[src/rtl/inducer_pkg.sv]
// Shared definitions for the inducer sampler.
//   state_t               : debounce FSM states
//   IN_W                  : number of inducer inputs ({in1,in2,in3})
//   STABLE_CYCLES_DEFAULT : default debounce length in synchronized samples
package inducer_pkg;

    localparam int IN_W = 3;
    localparam int STABLE_CYCLES_DEFAULT = 4;

    typedef enum logic {
        IDLE   = 1'b0,  // synchronized input equals the accepted stable value
        SETTLE = 1'b1   // a differing candidate is being debounced
    } state_t;

endpackage

[src/rtl/input_sync.sv]
// Two-flop synchronizer for a bus of independent asynchronous levels.
// Each bit is synchronized on its own; no coherency between bits is implied.
// Ports:
//   clk   : sampling clock, rising edge
//   rst_n : asynchronous active-low reset, clears both stages to 0
//   d     : asynchronous input levels
//   q     : second-stage (synchronized) levels
module input_sync #(
    parameter int WIDTH = 1
) (
    input  logic             clk,
    input  logic             rst_n,
    input  logic [WIDTH-1:0] d,
    output logic [WIDTH-1:0] q
);

    logic [WIDTH-1:0] meta_reg;
    logic [WIDTH-1:0] sync_reg;

    always_ff @(posedge clk or negedge rst_n) begin
        if (!rst_n) begin
            meta_reg <= '0;
            sync_reg <= '0;
        end else begin
            meta_reg <= d;
            sync_reg <= meta_reg;
        end
    end

    assign q = sync_reg;

endmodule

[src/rtl/inducer_sampler.sv]
// Inducer sampler: synchronizes and debounces three asynchronous inducer
// levels and presents each newly settled vector to the downstream
// truth-table stage over a valid/ready handshake.
// Ports:
//   clk       : clock, rising edge
//   rst_n     : asynchronous active-low reset
//   raw_in    : asynchronous inducer levels {in1,in2,in3}
//   out_ready : downstream accepts out_bits this cycle
//   out_valid : out_bits holds a new debounced vector
//   out_bits  : debounced {in1,in2,in3}
//   dropped   : sticky, some debounced vector was never presented
module inducer_sampler
    import inducer_pkg::*;
#(
    parameter int STABLE_CYCLES = STABLE_CYCLES_DEFAULT,
    parameter int CNT_W         = $clog2(STABLE_CYCLES + 1)
) (
    input  logic            clk,
    input  logic            rst_n,
    input  logic [IN_W-1:0] raw_in,
    input  logic            out_ready,
    output logic            out_valid,
    output logic [IN_W-1:0] out_bits,
    output logic            dropped
);

    localparam logic [CNT_W-1:0] CNT_MAX = CNT_W'(STABLE_CYCLES - 1);
    localparam logic [CNT_W-1:0] CNT_ONE = CNT_W'(1);

    logic [IN_W-1:0]  sync2;
    state_t           state_reg;
    logic [IN_W-1:0]  candidate_reg;
    logic [IN_W-1:0]  stable_reg;
    logic [IN_W-1:0]  last_sent_reg;
    logic [IN_W-1:0]  out_bits_reg;
    logic [CNT_W-1:0] cnt_reg;
    logic             out_valid_reg;
    logic             dropped_reg;
    logic             stable_load;

    input_sync #(
        .WIDTH (IN_W)
    ) u_input_sync (
        .clk   (clk),
        .rst_n (rst_n),
        .d     (raw_in),
        .q     (sync2)
    );

    // The candidate has survived its final debounce sample this cycle.
    assign stable_load = (state_reg == SETTLE) && (sync2 == candidate_reg)
                         && (cnt_reg == CNT_MAX);

    // Debounce FSM
    always_ff @(posedge clk or negedge rst_n) begin
        if (!rst_n) begin
            state_reg     <= IDLE;
            candidate_reg <= '0;
            stable_reg    <= '0;
            cnt_reg       <= '0;
        end else begin
            case (state_reg)
                IDLE: begin
                    if (sync2 != stable_reg) begin
                        candidate_reg <= sync2;
                        cnt_reg       <= '0;
                        state_reg     <= SETTLE;
                    end
                end
                SETTLE: begin
                    if (sync2 == candidate_reg) begin
                        if (cnt_reg == CNT_MAX) begin
                            stable_reg <= candidate_reg;
                            state_reg  <= IDLE;
                        end else begin
                            cnt_reg <= cnt_reg + CNT_ONE;
                        end
                    end else if (sync2 == stable_reg) begin
                        // Short excursion that returned to the old value.
                        state_reg <= IDLE;
                    end else begin
                        // A third value appeared; restart on it.
                        candidate_reg <= sync2;
                        cnt_reg       <= '0;
                    end
                end
                default: state_reg <= IDLE;
            endcase
        end
    end

    // Output handshake. Acceptance takes priority, so out_valid is always
    // low for at least one cycle between presentations.
    always_ff @(posedge clk or negedge rst_n) begin
        if (!rst_n) begin
            out_valid_reg <= 1'b0;
            out_bits_reg  <= '0;
            last_sent_reg <= '0;
            dropped_reg   <= 1'b0;
        end else begin
            if (out_valid_reg && out_ready) begin
                last_sent_reg <= out_bits_reg;
                out_valid_reg <= 1'b0;
            end else if (!out_valid_reg && (stable_reg != last_sent_reg)) begin
                out_bits_reg  <= stable_reg;
                out_valid_reg <= 1'b1;
            end
            // While stalled, the only vector that can be lost is the one
            // currently held in stable_reg but not yet copied to out_bits.
            if (out_valid_reg && !out_ready && stable_load
                && (candidate_reg != stable_reg)
                && (stable_reg != out_bits_reg)) begin
                dropped_reg <= 1'b1;
            end
        end
    end

    assign out_valid = out_valid_reg;
    assign out_bits  = out_bits_reg;
    assign dropped   = dropped_reg;

endmodule
[config.mk]
export PLATFORM = ihp-sg13g2
export DESIGN_NAME = inducer_sampler
export DESIGN_NICKNAME = d
export VERILOG_FILES = /design/src/rtl/inducer_pkg.sv /design/src/rtl/input_sync.sv /design/src/rtl/inducer_sampler.sv
export SDC_FILE = /design/constraint.sdc
export NUM_CORES = 1
export LEC_CHECK = 0
export ABC_CLOCK_PERIOD_IN_PS = 2050
export BUFFER_PORTS_ARGS = -buffer_cell sg13g2_buf_4
export CAP_MARGIN = 20
export CORE_AREA = 22 22 85 88
export DETAILED_ROUTE_END_ITERATION = 10
export DIE_AREA = 0 0 107 110
export GPL_ROUTABILITY_DRIVEN = 0
export HOLD_SLACK_MARGIN = 0.15
export PLACE_DENSITY = 0.75
export SYNTH_ARGS = -nofsm -noshare
export SYNTH_HDL_FRONTEND = slang
export SYNTH_SLANG_ARGS = --single-unit
[constraint.sdc]
create_clock -name clk -period 2.05 [get_ports clk]
set_input_delay 0.205 -clock clk [delete_from_list [all_inputs] [get_ports clk]]
set_output_delay 0.205 -clock clk [all_outputs]
set_load 0.05 [all_outputs]
[ihp-sg13g2_excerpts/config.mk]
# Some lines of ihp-sg13g2/config.mk
# A value set with ?= is a default, which the design's own settings replace.
export DONT_USE_CELLS += \
sg13g2_lgcp_1 \
sg13g2_sighold \
sg13g2_slgcp_1 \
sg13g2_dfrbp_2
export IO_PLACER_V ?= Metal2
export IO_PLACER_H ?= Metal3
export CORE_MARGIN ?= 17.5
export PLACE_DENSITY ?= 0.65
export MIN_ROUTING_LAYER    ?= Metal2
export MAX_ROUTING_LAYER    ?= Metal5
[ihp-sg13g2_excerpts/tech.lef]
# Some lines of ihp-sg13g2/lef/sg13g2_tech.lef
LAYER Metal2
  TYPE ROUTING ;
  DIRECTION VERTICAL ;
  PITCH 0.48 ;
  WIDTH 0.20 ;
END Metal2
LAYER Metal3
  TYPE ROUTING ;
  DIRECTION HORIZONTAL ;
  PITCH 0.42 ;
  WIDTH 0.20 ;
END Metal3
LAYER Metal4
  TYPE ROUTING ;
  DIRECTION VERTICAL ;
  PITCH 0.48 ;
  WIDTH 0.20 ;
END Metal4
LAYER Metal5
  TYPE ROUTING ;
  DIRECTION HORIZONTAL ;
  PITCH 0.42 ;
  WIDTH 0.20 ;
END Metal5
# Some lines of ihp-sg13g2/lef/sg13g2_stdcell.lef
SITE CoreSite
  CLASS CORE ;
  SIZE 0.48 BY 3.78 ;
END CoreSite
[ihp-sg13g2_excerpts/setRC.tcl]
# Some lines of ihp-sg13g2/setRC.tcl
# Resistance in kohm and capacitance in pF, per um of wire. Final timing uses extracted values instead.
set_layer_rc -layer Metal2 -resistance 2.53519E-03 -capacitance 1.69121E-04
set_layer_rc -layer Metal3 -resistance 1.54329E-03 -capacitance 1.82832E-04
set_layer_rc -layer Metal4 -resistance 6.31424E-04 -capacitance 1.66454E-04
set_layer_rc -layer Metal5 -resistance 6.84051E-04 -capacitance 8.57431E-05
set_wire_rc -signal -resistance 2.07259E-03 -capacitance 1.73072E-04
set_wire_rc -clock -resistance 2.48603E-03 -capacitance 1.44812E-04
[ihp-sg13g2_excerpts/cells.lib]
/* Parts of the Liberty data used for synthesis and timing (excerpt, values as in the source). It
   holds, for a selection of cell families, the type with the most total area after synthesis of the
   first run. Some cells of the worst setup path after layout of the first run are included. Some of
   that path's arcs have their delay table, in full. Where several tables fit an arc's edges, the
   slowest sets its delay; tables that set no delay on this path are left out. Other cells,
   attributes and tables are omitted. */
/* ihp-sg13g2/lib/sg13g2_stdcell_typ_1p20V_25C.lib */
library (sg13g2_stdcell_typ_1p20V_25C) {
  delay_model : table_lookup;
  capacitive_load_unit (1,pf);
  leakage_power_unit : "1pW";
  time_unit : "1ns";
  voltage_unit : "1V";
  input_threshold_pct_fall : 50;
  input_threshold_pct_rise : 50;
  nom_temperature : 25;
  nom_voltage : 1.2;
  output_threshold_pct_fall : 50;
  output_threshold_pct_rise : 50;
  slew_lower_threshold_pct_fall : 20;
  slew_lower_threshold_pct_rise : 20;
  slew_upper_threshold_pct_fall : 80;
  slew_upper_threshold_pct_rise : 80;
  operating_conditions (sg13g2_stdcell_typ_1p20V_25C) {
    process : 1;
    temperature : 25;
    voltage : 1.2;
  }
  lu_table_template (TIMING_DELAY_7x7ds1) {
    variable_1 : input_net_transition;
    variable_2 : total_output_net_capacitance;
  }
  cell (sg13g2_and4_1) {
    area : 14.5152;
    pin (X) {
      direction : "output";
      function : "(A*B*C*D)";
      timing () {
        related_pin : "B";
        timing_sense : positive_unate;
        timing_type : combinational;
        cell_rise (TIMING_DELAY_7x7ds1) {
          index_1 ("0.0186, 0.0966, 0.174, 0.3294, 0.6408, 1.263, 2.5074");
          index_2 ("0.001, 0.0234, 0.039, 0.0648, 0.108, 0.18, 0.3");
          values ( \
            "0.127583, 0.210797, 0.255763, 0.328406, 0.44857, 0.647727, 0.979931", \
            "0.157046, 0.240545, 0.285983, 0.35858, 0.478557, 0.678141, 1.0117", \
            "0.18056, 0.26552, 0.311143, 0.383898, 0.504006, 0.703886, 1.036", \
            "0.217087, 0.304998, 0.350972, 0.42413, 0.544678, 0.744496, 1.07682", \
            "0.270831, 0.3647, 0.411112, 0.48413, 0.604255, 0.804193, 1.13718", \
            "0.345623, 0.453648, 0.501508, 0.574126, 0.69408, 0.894551, 1.22651", \
            "0.453219, 0.583462, 0.636456, 0.712449, 0.833553, 1.03429, 1.36555" \
          );
        }
      }
    }
    pin (A) {
      direction : "input";
      capacitance : 0.00236977;
    }
    pin (B) {
      direction : "input";
      capacitance : 0.00249579;
    }
    pin (C) {
      direction : "input";
      capacitance : 0.00249119;
    }
    pin (D) {
      direction : "input";
      capacitance : 0.00249915;
    }
  }
  cell (sg13g2_buf_8) {
    area : 23.5872;
    cell_leakage_power : 692.69;
    pin (X) {
      direction : "output";
      function : "A";
    }
    pin (A) {
      direction : "input";
      capacitance : 0.00856578;
    }
  }
  cell (sg13g2_dfrbpq_1) {
    area : 48.9888;
    cell_leakage_power : 510.516;
    pin (Q) {
      direction : "output";
      function : "IQ";
    }
    pin (CLK) {
      direction : "input";
      capacitance : 0.00276968;
    }
    pin (D) {
      direction : "input";
      capacitance : 0.00141962;
    }
    pin (RESET_B) {
      direction : "input";
      capacitance : 0.00508666;
    }
    ff (IQ,IQN) {
      clear : "RESET_B'";
      clocked_on : "CLK";
      next_state : "D";
    }
  }
  cell (sg13g2_mux2_1) {
    area : 18.144;
    cell_leakage_power : 246.339;
    pin (X) {
      direction : "output";
      function : "(!S*A0)+(S*A1)";
    }
    pin (A0) {
      direction : "input";
      capacitance : 0.00278055;
    }
    pin (A1) {
      direction : "input";
      capacitance : 0.00288461;
    }
    pin (S) {
      direction : "input";
      capacitance : 0.00505031;
    }
  }
  cell (sg13g2_nand2_1) {
    area : 7.2576;
    cell_leakage_power : 81.2456;
    pin (Y) {
      direction : "output";
      function : "!(A*B)";
    }
    pin (A) {
      direction : "input";
      capacitance : 0.00288593;
    }
    pin (B) {
      direction : "input";
      capacitance : 0.00297812;
    }
  }
  cell (sg13g2_xnor2_1) {
    area : 14.5152;
    pin (Y) {
      direction : "output";
      function : "!(A^B)";
      timing () {
        related_pin : "A";
        timing_sense : positive_unate;
        timing_type : combinational;
        when : "B";
        cell_rise (TIMING_DELAY_7x7ds1) {
          index_1 ("0.0186, 0.0966, 0.174, 0.3294, 0.6408, 1.263, 2.5074");
          index_2 ("0.001, 0.0234, 0.039, 0.0648, 0.108, 0.18, 0.3");
          values ( \
            "0.0729248, 0.140903, 0.184162, 0.255574, 0.375121, 0.574498, 0.906366", \
            "0.10391, 0.172873, 0.216345, 0.287862, 0.407449, 0.606753, 0.939012", \
            "0.125105, 0.195179, 0.238819, 0.31038, 0.43007, 0.62939, 0.961544", \
            "0.155739, 0.228027, 0.271689, 0.343391, 0.463161, 0.66248, 0.994477", \
            "0.198068, 0.277419, 0.320882, 0.392566, 0.512153, 0.711541, 1.04369", \
            "0.25358, 0.345386, 0.390384, 0.462101, 0.581458, 0.78095, 1.11214", \
            "0.325783, 0.438232, 0.486742, 0.560578, 0.68154, 0.882217, 1.21422" \
          );
        }
      }
    }
    pin (A) {
      direction : "input";
      capacitance : 0.00562179;
    }
    pin (B) {
      direction : "input";
      capacitance : 0.00508831;
    }
  }
  cell (sg13g2_xor2_1) {
    area : 14.5152;
    cell_leakage_power : 184.817;
    pin (X) {
      direction : "output";
      function : "(A^B)";
    }
    pin (A) {
      direction : "input";
      capacitance : 0.00574527;
    }
    pin (B) {
      direction : "input";
      capacitance : 0.00513561;
    }
  }
}
Use of the excerpt's cells after synthesis of the first run --
Cells by type:
- dfrbpq_1 | count 24, area of all instances 1175.7 µm²
- mux2_1 | count 12, area of all instances 217.7 µm²
- xor2_1 | count 9, area of all instances 130.6 µm²
- xnor2_1 | count 6, area of all instances 87.1 µm²
- buf_8 | count 2, area of all instances 47.2 µm²
- nand2_1 | count 5, area of all instances 36.3 µm²
- and4_1 | count 2, area of all instances 29.0 µm²
- types not in the excerpt (13) | count 22, area of all instances 190.5 µm²
- total | count 82, area of all instances 1914.2 µm²

Worst setup path after layout of the first run, arc by arc --
Loads are pin plus wire capacitance. Wire resistance can move a delay away from a plain table lookup.
Start of the path: kind register to register, launch clock arrival 0.1982 ns
Arc by arc:
- dfrbpq_1 | arc CLK to Q, edge in and out rise to rise, input wire delay 0.0000 ns, input slew 0.0666 ns, load 0.0240 pF, arc delay 0.2464 ns
- xnor2_1 | arc A to Y, edge in and out rise to rise, input wire delay 0.0004 ns, input slew 0.1032 ns, load 0.0036 pF, arc delay 0.1138 ns
- and4_1 | arc B to X, edge in and out rise to rise, input wire delay 0.0000 ns, input slew 0.0690 ns, load 0.0222 pF, arc delay 0.2256 ns
- and4_1 | arc D to X, edge in and out rise to rise, input wire delay 0.0001 ns, input slew 0.1133 ns, load 0.0247 pF, arc delay 0.2592 ns
- mux2_1 | arc S to X, edge in and out rise to fall, input wire delay 0.0002 ns, input slew 0.1182 ns, load 0.0025 pF, arc delay 0.1823 ns
At the end point: arrival 1.2261 ns, data required time 2.1337 ns, setup slack 0.9076 ns

==> results of run 1 <==
-- cells by family after synthesis --
kind of cell,after synthesis
DFF,24
xor gates and xnor gates,15
buffers and inverters,8
AOI/OAI and AO/OA,7
and+or+nand+nor,16
muxes,12
-- path summary, 6_finish.rpt --
kind / end / slack (ps)
max: stable_reg[2] / 910
min: cnt_reg[1] / 180
max reg2reg: stable_reg[2] / 910
min reg2reg: u_input_sync.q[0] / 200
max in group asynchronous: u_input_sync.q[2] / 1350
min in group clk: u_input_sync.q[0] / 200
-- stage by stage --
stage	power, mW	area, um^2	util, %	hold WS, ps
floorplan	0.7030	1914	-	183.6
global placement	0.7238	2016	49.89	184.7
detailed placement	0.7260	2016	49.89	184.2
CTS	0.8616	2110	52.22	170.2
global route	0.8824	2110	52.22	150.1
finish	0.8537	2110	52.22	178.8
-- layout make-up --
cell class              count  area, um^2  area share, %
inverters                   4       21.77          1.032
repair buffers             16       215.9          10.23
flip-flops and latches     24        1176          55.72
multi-input cells          50       651.4          30.87
clock buffers               5       45.36          2.150
-- critical path, cell delays in order, from the launching register on --
cell	delay [ps]
dfrbpq_1	250
xnor2_1	110
and4_1	230
and4_1	260
mux2_1	180
-- power by group --
part	switching, mW	internal [mW]	total, mW
registers	0.0121	0.643	0.656
logic	0.0314	0.0309	0.0623
clock network	0.0870	0.0487	0.136
-- what timing repair did --
action / in CTS / in global routing
hold buffers: 3 / 0
setup endpoints to repair: 0 / 0
endpoints found under the hold margin: 3 / 0
-- synth_stat cells (all sizes together), types with 2 or more instances --
| library cell | n | share of area [%] |
|---|---|---|
| dfrbpq | 24 | 61 |
| mux2 | 12 | 11 |
| xor2 | 9 | 6.8 |
| xnor2 | 6 | 4.5 |
| nand2 | 5 | 1.9 |
| buf | 4 | 3.4 |
| inv | 4 | 1.1 |
| nor3 | 3 | 1.4 |
| o21ai | 3 | 1.4 |
| a21oi | 2 | 0.95 |
| and4 | 2 | 1.5 |
-- metal layers --
| metal | vias up | part of all wire [%] | track usage [%] | routed length, um |
|---|---|---|---|---|
| Metal5 | - | 0 | 0 | 0 |
| Metal4 | 0 | 1.2 | 0 | 28 |
| Metal3 | 8 | 44 | 5.096 | 1061 |
| Metal2 | 260 | 55 | 8.374 | 1332 |
| Metal1 | 333 | - | - | - |
==> out/metrics.cfg, run 1 <==
[outcome]
status = finished clean

[clocking]
cts_tree = built
path_clk_slew_ps = 70
clk_latency_ps = 200
htree_levels = 2
cts_buffers = 5
postCtsSetupBuffers = 0
clock-sinks = 24
postCtsResizedCells = 0
clock_path_buffers = 2
cts-root-buf = buf_2

[floorplanning]
fp-row-count = 17
tap-cell-count = 0
core-area_um2 = 4041
ioPinCount = 11
die_area_um2 = 11770
initial_utilization_pct = 47.37
die_width_um = 107
die_h_um = 110

[synthesis]
syn-instance-count = 82
synth_comb_area_leader = multiplexers
ys_warn_count = 1
synth.area.mux_share_pct = 11.37
synth_area_um2 = 1914
synth_nets = 88
synth_compound_area_share_pct = 3.600
synthXorXnorAreaFrac_pct = 11.37
synth-simple-area-share_pct = 7.678
synth_seq_cells = 24
synth_ff_type = dfrbpq_1
avgSynthCellArea_um2 = 23.34
synth.distinct_cells = 20
synth-seq-area-share_pct = 61.42

[power]
power_leakage_nw = 132.9
peakVddDrop_v = 0.003370
cellPowerDensity_nw_per_um2 = 404.6

[global_routing]
grt_overflow = 0
grt_pass1_vias = 624
grt_max_degree = 9
grt_pass1_wl_um = 3981
antenna_found_initial = 0
grt.total_usage_pct = 3.280

[finish]
fillerInstances = 223
final_cells = 99
drive_gt1_share_pct = 15.15
nets = 107
most-common-layout-cells = dfrbpq_1 (24), mux2_1 (12), buf_4 (10)
n_antenna_cell = 0
area_delta_synth_final_pct = 10.24
layout_commonest_cell = dfrbpq_1

[timing]
fmax_mhz = 875.4
clock_skew_ps = 6.154
hold_viol = 0
tightest_slew_ps = 227.3
fin_crit_sh_pct = 55.73
finalSetupTns_ps = 0
drv_fanout = 0
rsz0062_at_grt = no
setup_slack_ps = 907.6
setup_viol = 0
fin_crit_ps = 1142
slew_headroom_pct = 90.94
drv_slew = 0

[worst_setup_path]
path_max_fanout = 6
worst_r2r_path_depth = 4
cp-startpoint = candidate_reg[1]
cp_data_arrival_time_ps = 1230
startpoint_type = flop
cp_data_required_time_ps = 2130
crit_path_end_kind = flop
rr_startpoint = candidate_reg[1]
criticalPathCategory = flop to flop

[routing]
wl_per_cell_um = 24.46
drcViolationCount = 0
routed_via_density = 6.071
ant_nets = 0
firstDrtPassIters = 4
drt_iter0_markers = 16
num_vias = 601
routed_wl_um = 2422

[placed_design]
port_buffers = 10
dp_slack_ps = 922.1
dp.cells = 91
hpwl_um = 1880

[run]
cap_viol_max_count = 0

[worst_hold_path]
hold_class = primary input to async pin

No activity file was read; power rests on OpenSTA's default activity.
==> run 2, diff against run 1 <==
--- a/config.mk
+++ b/config.mk
@@ -5,7 +5,8 @@
 export SDC_FILE = /design/constraint.sdc
 export NUM_CORES = 1
 export LEC_CHECK = 0
-export ABC_CLOCK_PERIOD_IN_PS = 2050
+export ABC_AREA = 1
+export ABC_CLOCK_PERIOD_IN_PS = 1050
 export BUFFER_PORTS_ARGS = -buffer_cell sg13g2_buf_4
 export CAP_MARGIN = 20
 export CORE_AREA = 22 22 85 88
@@ -13,7 +14,7 @@
 export DIE_AREA = 0 0 107 110
 export GPL_ROUTABILITY_DRIVEN = 0
 export HOLD_SLACK_MARGIN = 0.15
-export PLACE_DENSITY = 0.75
+export PLACE_DENSITY = 0.77
 export SYNTH_ARGS = -nofsm -noshare
 export SYNTH_HDL_FRONTEND = slang
 export SYNTH_SLANG_ARGS = --single-unit
==> constraint.sdc (replaced) <==
create_clock -name clk -period 1.05 [get_ports clk]
set_input_delay 0.105 -clock clk [delete_from_list [all_inputs] [get_ports clk]]
set_output_delay 0.105 -clock clk [all_outputs]
set_load 0.05 [all_outputs]
==> out/metrics.cfg, run 2 <==
[worst_setup_path]
reg2reg_to = candidate_reg[2]
path_max_fanout = 8
rr_startpoint = candidate_reg[1]
startpoint_type = flop
rrSetupSlack_ps = 70
crit_end = candidate_reg[2]
crit_path_end_kind = flop
worst_r2r_path_depth = 6
criticalPathCategory = flop to flop
cp_data_arrival_time_ps = 1040
cp_data_required_time_ps = 1110
cp-startpoint = candidate_reg[1]

[routing]
firstDrtPassIters = 2
wl_per_cell_um = 22.16
ant_nets = 0
drt_iter0_markers = 50
routed_via_density = 5.740
drcViolationCount = 0
routed_wl_um = 2726
num_vias = 706

[synthesis]
synth_area_um2 = 1907
synth.distinct_cells = 16
synth_seq_cells = 24
yosysTopAreaCell = dfrbpq_1
synthTopCellsByArea = dfrbpq_1 (62%), xnor2_1 (9.1%), nand2_1 (6.9%)
avgSynthCellArea_um2 = 19.46
synth_ff_type = dfrbpq_1
synth_nets = 104
syn-instance-count = 98
synth_top_area_share_pct = 61.66
yosysMostFrequentCell = dfrbpq_1
ys_warn_count = 1
yosys-top-cells-count = dfrbpq_1 (24), nand2_1 (18), xnor2_1 (12)
synth-seq-area-share_pct = 61.66

[timing]
fmax_mhz = 1020
tightest_slew_ps = 173.1
clock_skew_ps = 4.360
rsz0062_at_grt = no
drv_fanout = 0
hold_viol = 0
fin_crit_ps = 980.7
fin_crit_sh_pct = 93.40
drv_slew = 0
setup_viol = 0
finalSetupTns_ps = 0
slew_headroom_pct = 93.09

[floorplanning]
fp-row-count = 17
core-area_um2 = 4041
ioPinCount = 11
die_area_um2 = 11770
die_h_um = 110
initial_utilization_pct = 47.19
die_width_um = 107
tap-cell-count = 0

[finish]
n_antenna_cell = 0
seqCellArea_um2 = 1178
fillerInstances = 221
drive_gt1_share_pct = 17.07
nets = 131
multi_input_area_um2 = 687.7
most-common-layout-cells = dfrbpq_1 (23), nand2_1 (18), xnor2_1 (12)
area_delta_synth_final_pct = 16.27
fin_area_um2 = 2217
layout_commonest_cell = dfrbpq_1

[clocking]
clk_latency_ps = 200
postCtsSetupBuffers = 0
cts_buffers = 5
cts-root-buf = buf_2
cts_tree = built
clock_path_buffers = 2
clock-sinks = 24
htree_levels = 2
path_clk_slew_ps = 60

[global_routing]
grt_max_degree = 9
grt.total_usage_pct = 3.621
grt_overflow = 0
grt_pass1_wl_um = 4550
grt_pass1_vias = 758
antenna_found_initial = 0

[placed_design]
hpwl_um = 2111
port_buffers = 10
placed_cell_area_um2 = 2088

[worst_hold_path]
hold_class = flop to flop
holdCritStartpoint = u_input_sync.meta_reg[0]

[power]
cellPowerDensity_nw_per_um2 = 807.8
peakVddDrop_v = 0.004908
power_leakage_nw = 126.2

[run]
cap_viol_max_count = 0

[outcome]
status = finished clean

==> run 2: cell types whose count changed in the layout (fill, tap and decap cells not counted), sizes merged, moves of 4 or more <==
cell   change
inv        +4
nand2     +15
mux2       -9
nand3      +6
o21ai      +8
xor2       -6
xnor2      +6
==> run 2: area by class of cell <==
cell class	count	area share, %
clock buffer	5	2.046
inverter	8	1.964
multi-input combinational	66	31.01
sequential	24	53.11
timing repair buffer	20	11.87
==> run 2: how the worst min path moves through the flow <==
stage,endpoint,cells after the start
4_1_cts,u_input_sync.q[1],0
3_5_place_dp,u_input_sync.q[1],0
5_1_grt,u_input_sync.q[1],0
6_report,u_input_sync.q[0],0
3_3_place_gp,u_input_sync.q[1],0
2_1_floorplan,u_input_sync.meta_reg[0],0
==> run 2: timing repair <==
item / 4_1_cts / 5_1_grt
hold endpoints to repair: 8 / 0
hold buffers: 5 / 0
endpoints found under the setup margin: 0 / 1
gates resized for setup: 0 / 1
==> run 2: cell families after synthesis <==
| family | synth area share (%) |
|---|---|
| simple gates | 16.56 |
| flops | 61.66 |
| xor+xnor | 11.42 |
| compound gates | 5.233 |
| buf+inv | 2.284 |
| mux | 2.854 |
==> run 2: worst max-delay path, cell delays in order, from the launching register on <==
cell	delay [ps]
dfrbpq_1	240
xor2_1	150
nor2_2	80
nand2_2	60
nand2_2	110
buf_1	120
o21ai_1	100
==> run 2: layer usage <==
metal | part of all wire (%) | wire (um) | vias to the layer above | global-route usage (%)
Metal3 | 42 | 1135 | 8 | 5.796
Metal4 | 1.6 | 43 | 0 | 0
Metal1 | - | - | 385 | -
Metal5 | 0 | 0 | - | 0
Metal2 | 57 | 1547 | 313 | 9.028
==> run 2: power by group <==
group          switching [mW]  internal (mW)
clock network           0.168         0.0951
logic                   0.103         0.0942
registers              0.0387           1.29
==> run 2: stage by stage <==
| stage | util (%) | cells | hold slack, ps | power (mW) | worst slack [ps] |
|---|---|---|---|---|---|
| after global placement | 51.68 | 113 | 185.0 | 1.524 | 144.8 |
| final | 54.87 | 123 | 204.1 | 1.791 | 69.29 |
| after floorplan | - | 98 | 137.2 | 1.467 | 233.6 |
| after CTS | 54.83 | 123 | 205.4 | 1.798 | 59.76 |
| after detailed placement | 51.68 | 113 | 188.9 | 1.534 | 86.08 |
| after global routing | 54.87 | 123 | 214.8 | 1.853 | 3.881 |
==> run 3, diff against run 2 <==
--- a/config.mk
+++ b/config.mk
@@ -15,6 +15,8 @@
 export GPL_ROUTABILITY_DRIVEN = 0
 export HOLD_SLACK_MARGIN = 0.15
 export PLACE_DENSITY = 0.77
+export RECOVER_POWER = 100
+export SLEW_MARGIN = 20
 export SYNTH_ARGS = -nofsm -noshare
 export SYNTH_HDL_FRONTEND = slang
 export SYNTH_SLANG_ARGS = --single-unit
==> out/metrics.cfg, run 3 (synthesis gave the netlist of run 2 again) <==
[routing]
ant_nets = 0
routed_wl_um = 2713
num_vias = 729
drcViolationCount = 0
firstDrtPassIters = 3
routed_via_density = 5.927
drt_iter0_markers = 35
wl_per_cell_um = 22.06

[timing]
hold_viol = 0
rsz0062_at_grt = no
holdWs_ps = 204.1
finalSetupTns_ps = 0
fin_crit_sh_pct = 92.85
setup_slack_ps = 75.07
drv_slew = 0
drv_fanout = 0
fmax_mhz = 1026
setup_viol = 0
tightest_slew_ps = 221.0
fin_crit_ps = 974.9
clock_skew_ps = 3.639
slew_headroom_pct = 91.19

[clocking]
cts-root-buf = buf_2
clock-sinks = 24
cts_buffers = 5
path_clk_slew_ps = 60
clock_path_buffers = 2
cts_tree = built
htree_levels = 2
clk_latency_ps = 200

[power]
seq_power_share_pct = 74.6
power.switching_mw = 0.3078
p_int_mw = 1.474
power_leakage_nw = 126.9
swShare_pct = 17.27
combPwrFrac_pct = 10.6
peakVddDrop_v = 0.004894
totalPowerFinal_mw = 1.782
share_clk_of_total_power_pct = 14.8
cellPowerDensity_nw_per_um2 = 819.9

[worst_setup_path]
cp_data_arrival_time_ps = 1040
startpoint_type = flop
cp_data_required_time_ps = 1110
worstPathCellList = xor2_1 -> nor2_2 -> nand2_2 -> nand2_2 -> buf_1 -> o21ai_1
path_max_fanout = 8
crit_path_end_kind = flop
cp-startpoint = candidate_reg[1]
path_delay_family = simple AND/OR/NAND/NOR gates
cp_common_cell = nand2_2
crit_buf_inv = 1
rr_startpoint = candidate_reg[1]
slowest_stage = dfrbpq_1
max_stage_delay_ps = 240
criticalPathCategory = flop to flop

[global_routing]
grt_pass1_wl_um = 4550
grt_overflow = 0
grt_pass1_vias = 758
grt_max_degree = 9
grt.total_usage_pct = 3.621
antenna_found_initial = 0

[placed_design]
hpwl_um = 2111
dp_slack_ps = 86.08
port_buffers = 10

[finish]
area_delta_synth_final_pct = 13.99
most-common-layout-cells = dfrbpq_1 (23), nand2_1 (18), xnor2_1 (12)
layout_commonest_cell = dfrbpq_1
nets = 131
drive_gt1_share_pct = 8.943
n_antenna_cell = 0
final_util_pct = 53.79
fillerInstances = 225

[floorplanning]
tap-cell-count = 0
ioPinCount = 11
core-area_um2 = 4041
die_width_um = 107
fp-row-count = 17
die_area_um2 = 11770
initial_utilization_pct = 47.19
die_h_um = 110

[worst_hold_path]
holdCritStartpoint = u_input_sync.meta_reg[0]
hold_class = flop to flop

[outcome]
status = finished clean

[run]
cap_viol_max_count = 0

## run 3: path summary, 6_finish.rpt
kind / end / slack [ps] / cells after the start
min reg2reg: u_input_sync.q[0] / 200 / 0
min in group asynchronous: out_bits[2] / 580 / 2
max: candidate_reg[2] / 80 / 6
min: u_input_sync.q[0] / 200 / 0
max in group asynchronous: out_bits[0] / 250 / 3
max reg2reg: candidate_reg[2] / 80 / 6
## run 3: layer usage
layer / wire [um] / up-vias / GRT usage [%]
Metal5: 0 / - / 0
Metal4: 45 / 0 / 0
Metal3: 1160 / 10 / 5.796
Metal2: 1507 / 333 / 9.028
Metal1: - / 386 / -
## run 3: layout make-up
class	count	area (um^2)	share of cell area, %
Inverter	8	43.55	2.003
Timing Repair Buffer	20	219.5	10.10
Clock buffer	5	45.36	2.087
Sequential cell	24	1178	54.17
Multi-Input combinational cell	66	687.7	31.64
## run 3: stage by stage
stage,std cells,cell area [um^2]
after floorplan,98,1907
after global placement,113,2088
after detailed placement,113,2088
after CTS,123,2215
after global routing,123,2174
final,123,2174
## run 3: worst reg2reg max path: stages, from the launching register on
cell and delay (ps):
dfrbpq_1 240, xor2_1 150, nor2_2 80, nand2_2 60, nand2_2 110, buf_1 120
o21ai_1 90
## run 3: timing repair
item / 4_1_cts / 5_1_grt
gates resized for setup: 0 / 1
setup buffers: 0 / 0
setup endpoints to repair: 0 / 1
hold buffers: 5 / 0
hold endpoints to repair: 8 / 0
## run 3: power groups by stage
stage               clock network [mW]  registers, mW  logic (mW)
floorplan                            0           1.35       0.115
global route                     0.306           1.33       0.208
finish                           0.264           1.33       0.188
CTS                              0.273           1.33       0.197
detailed placement                   0           1.35       0.184
global placement                     0           1.35       0.179
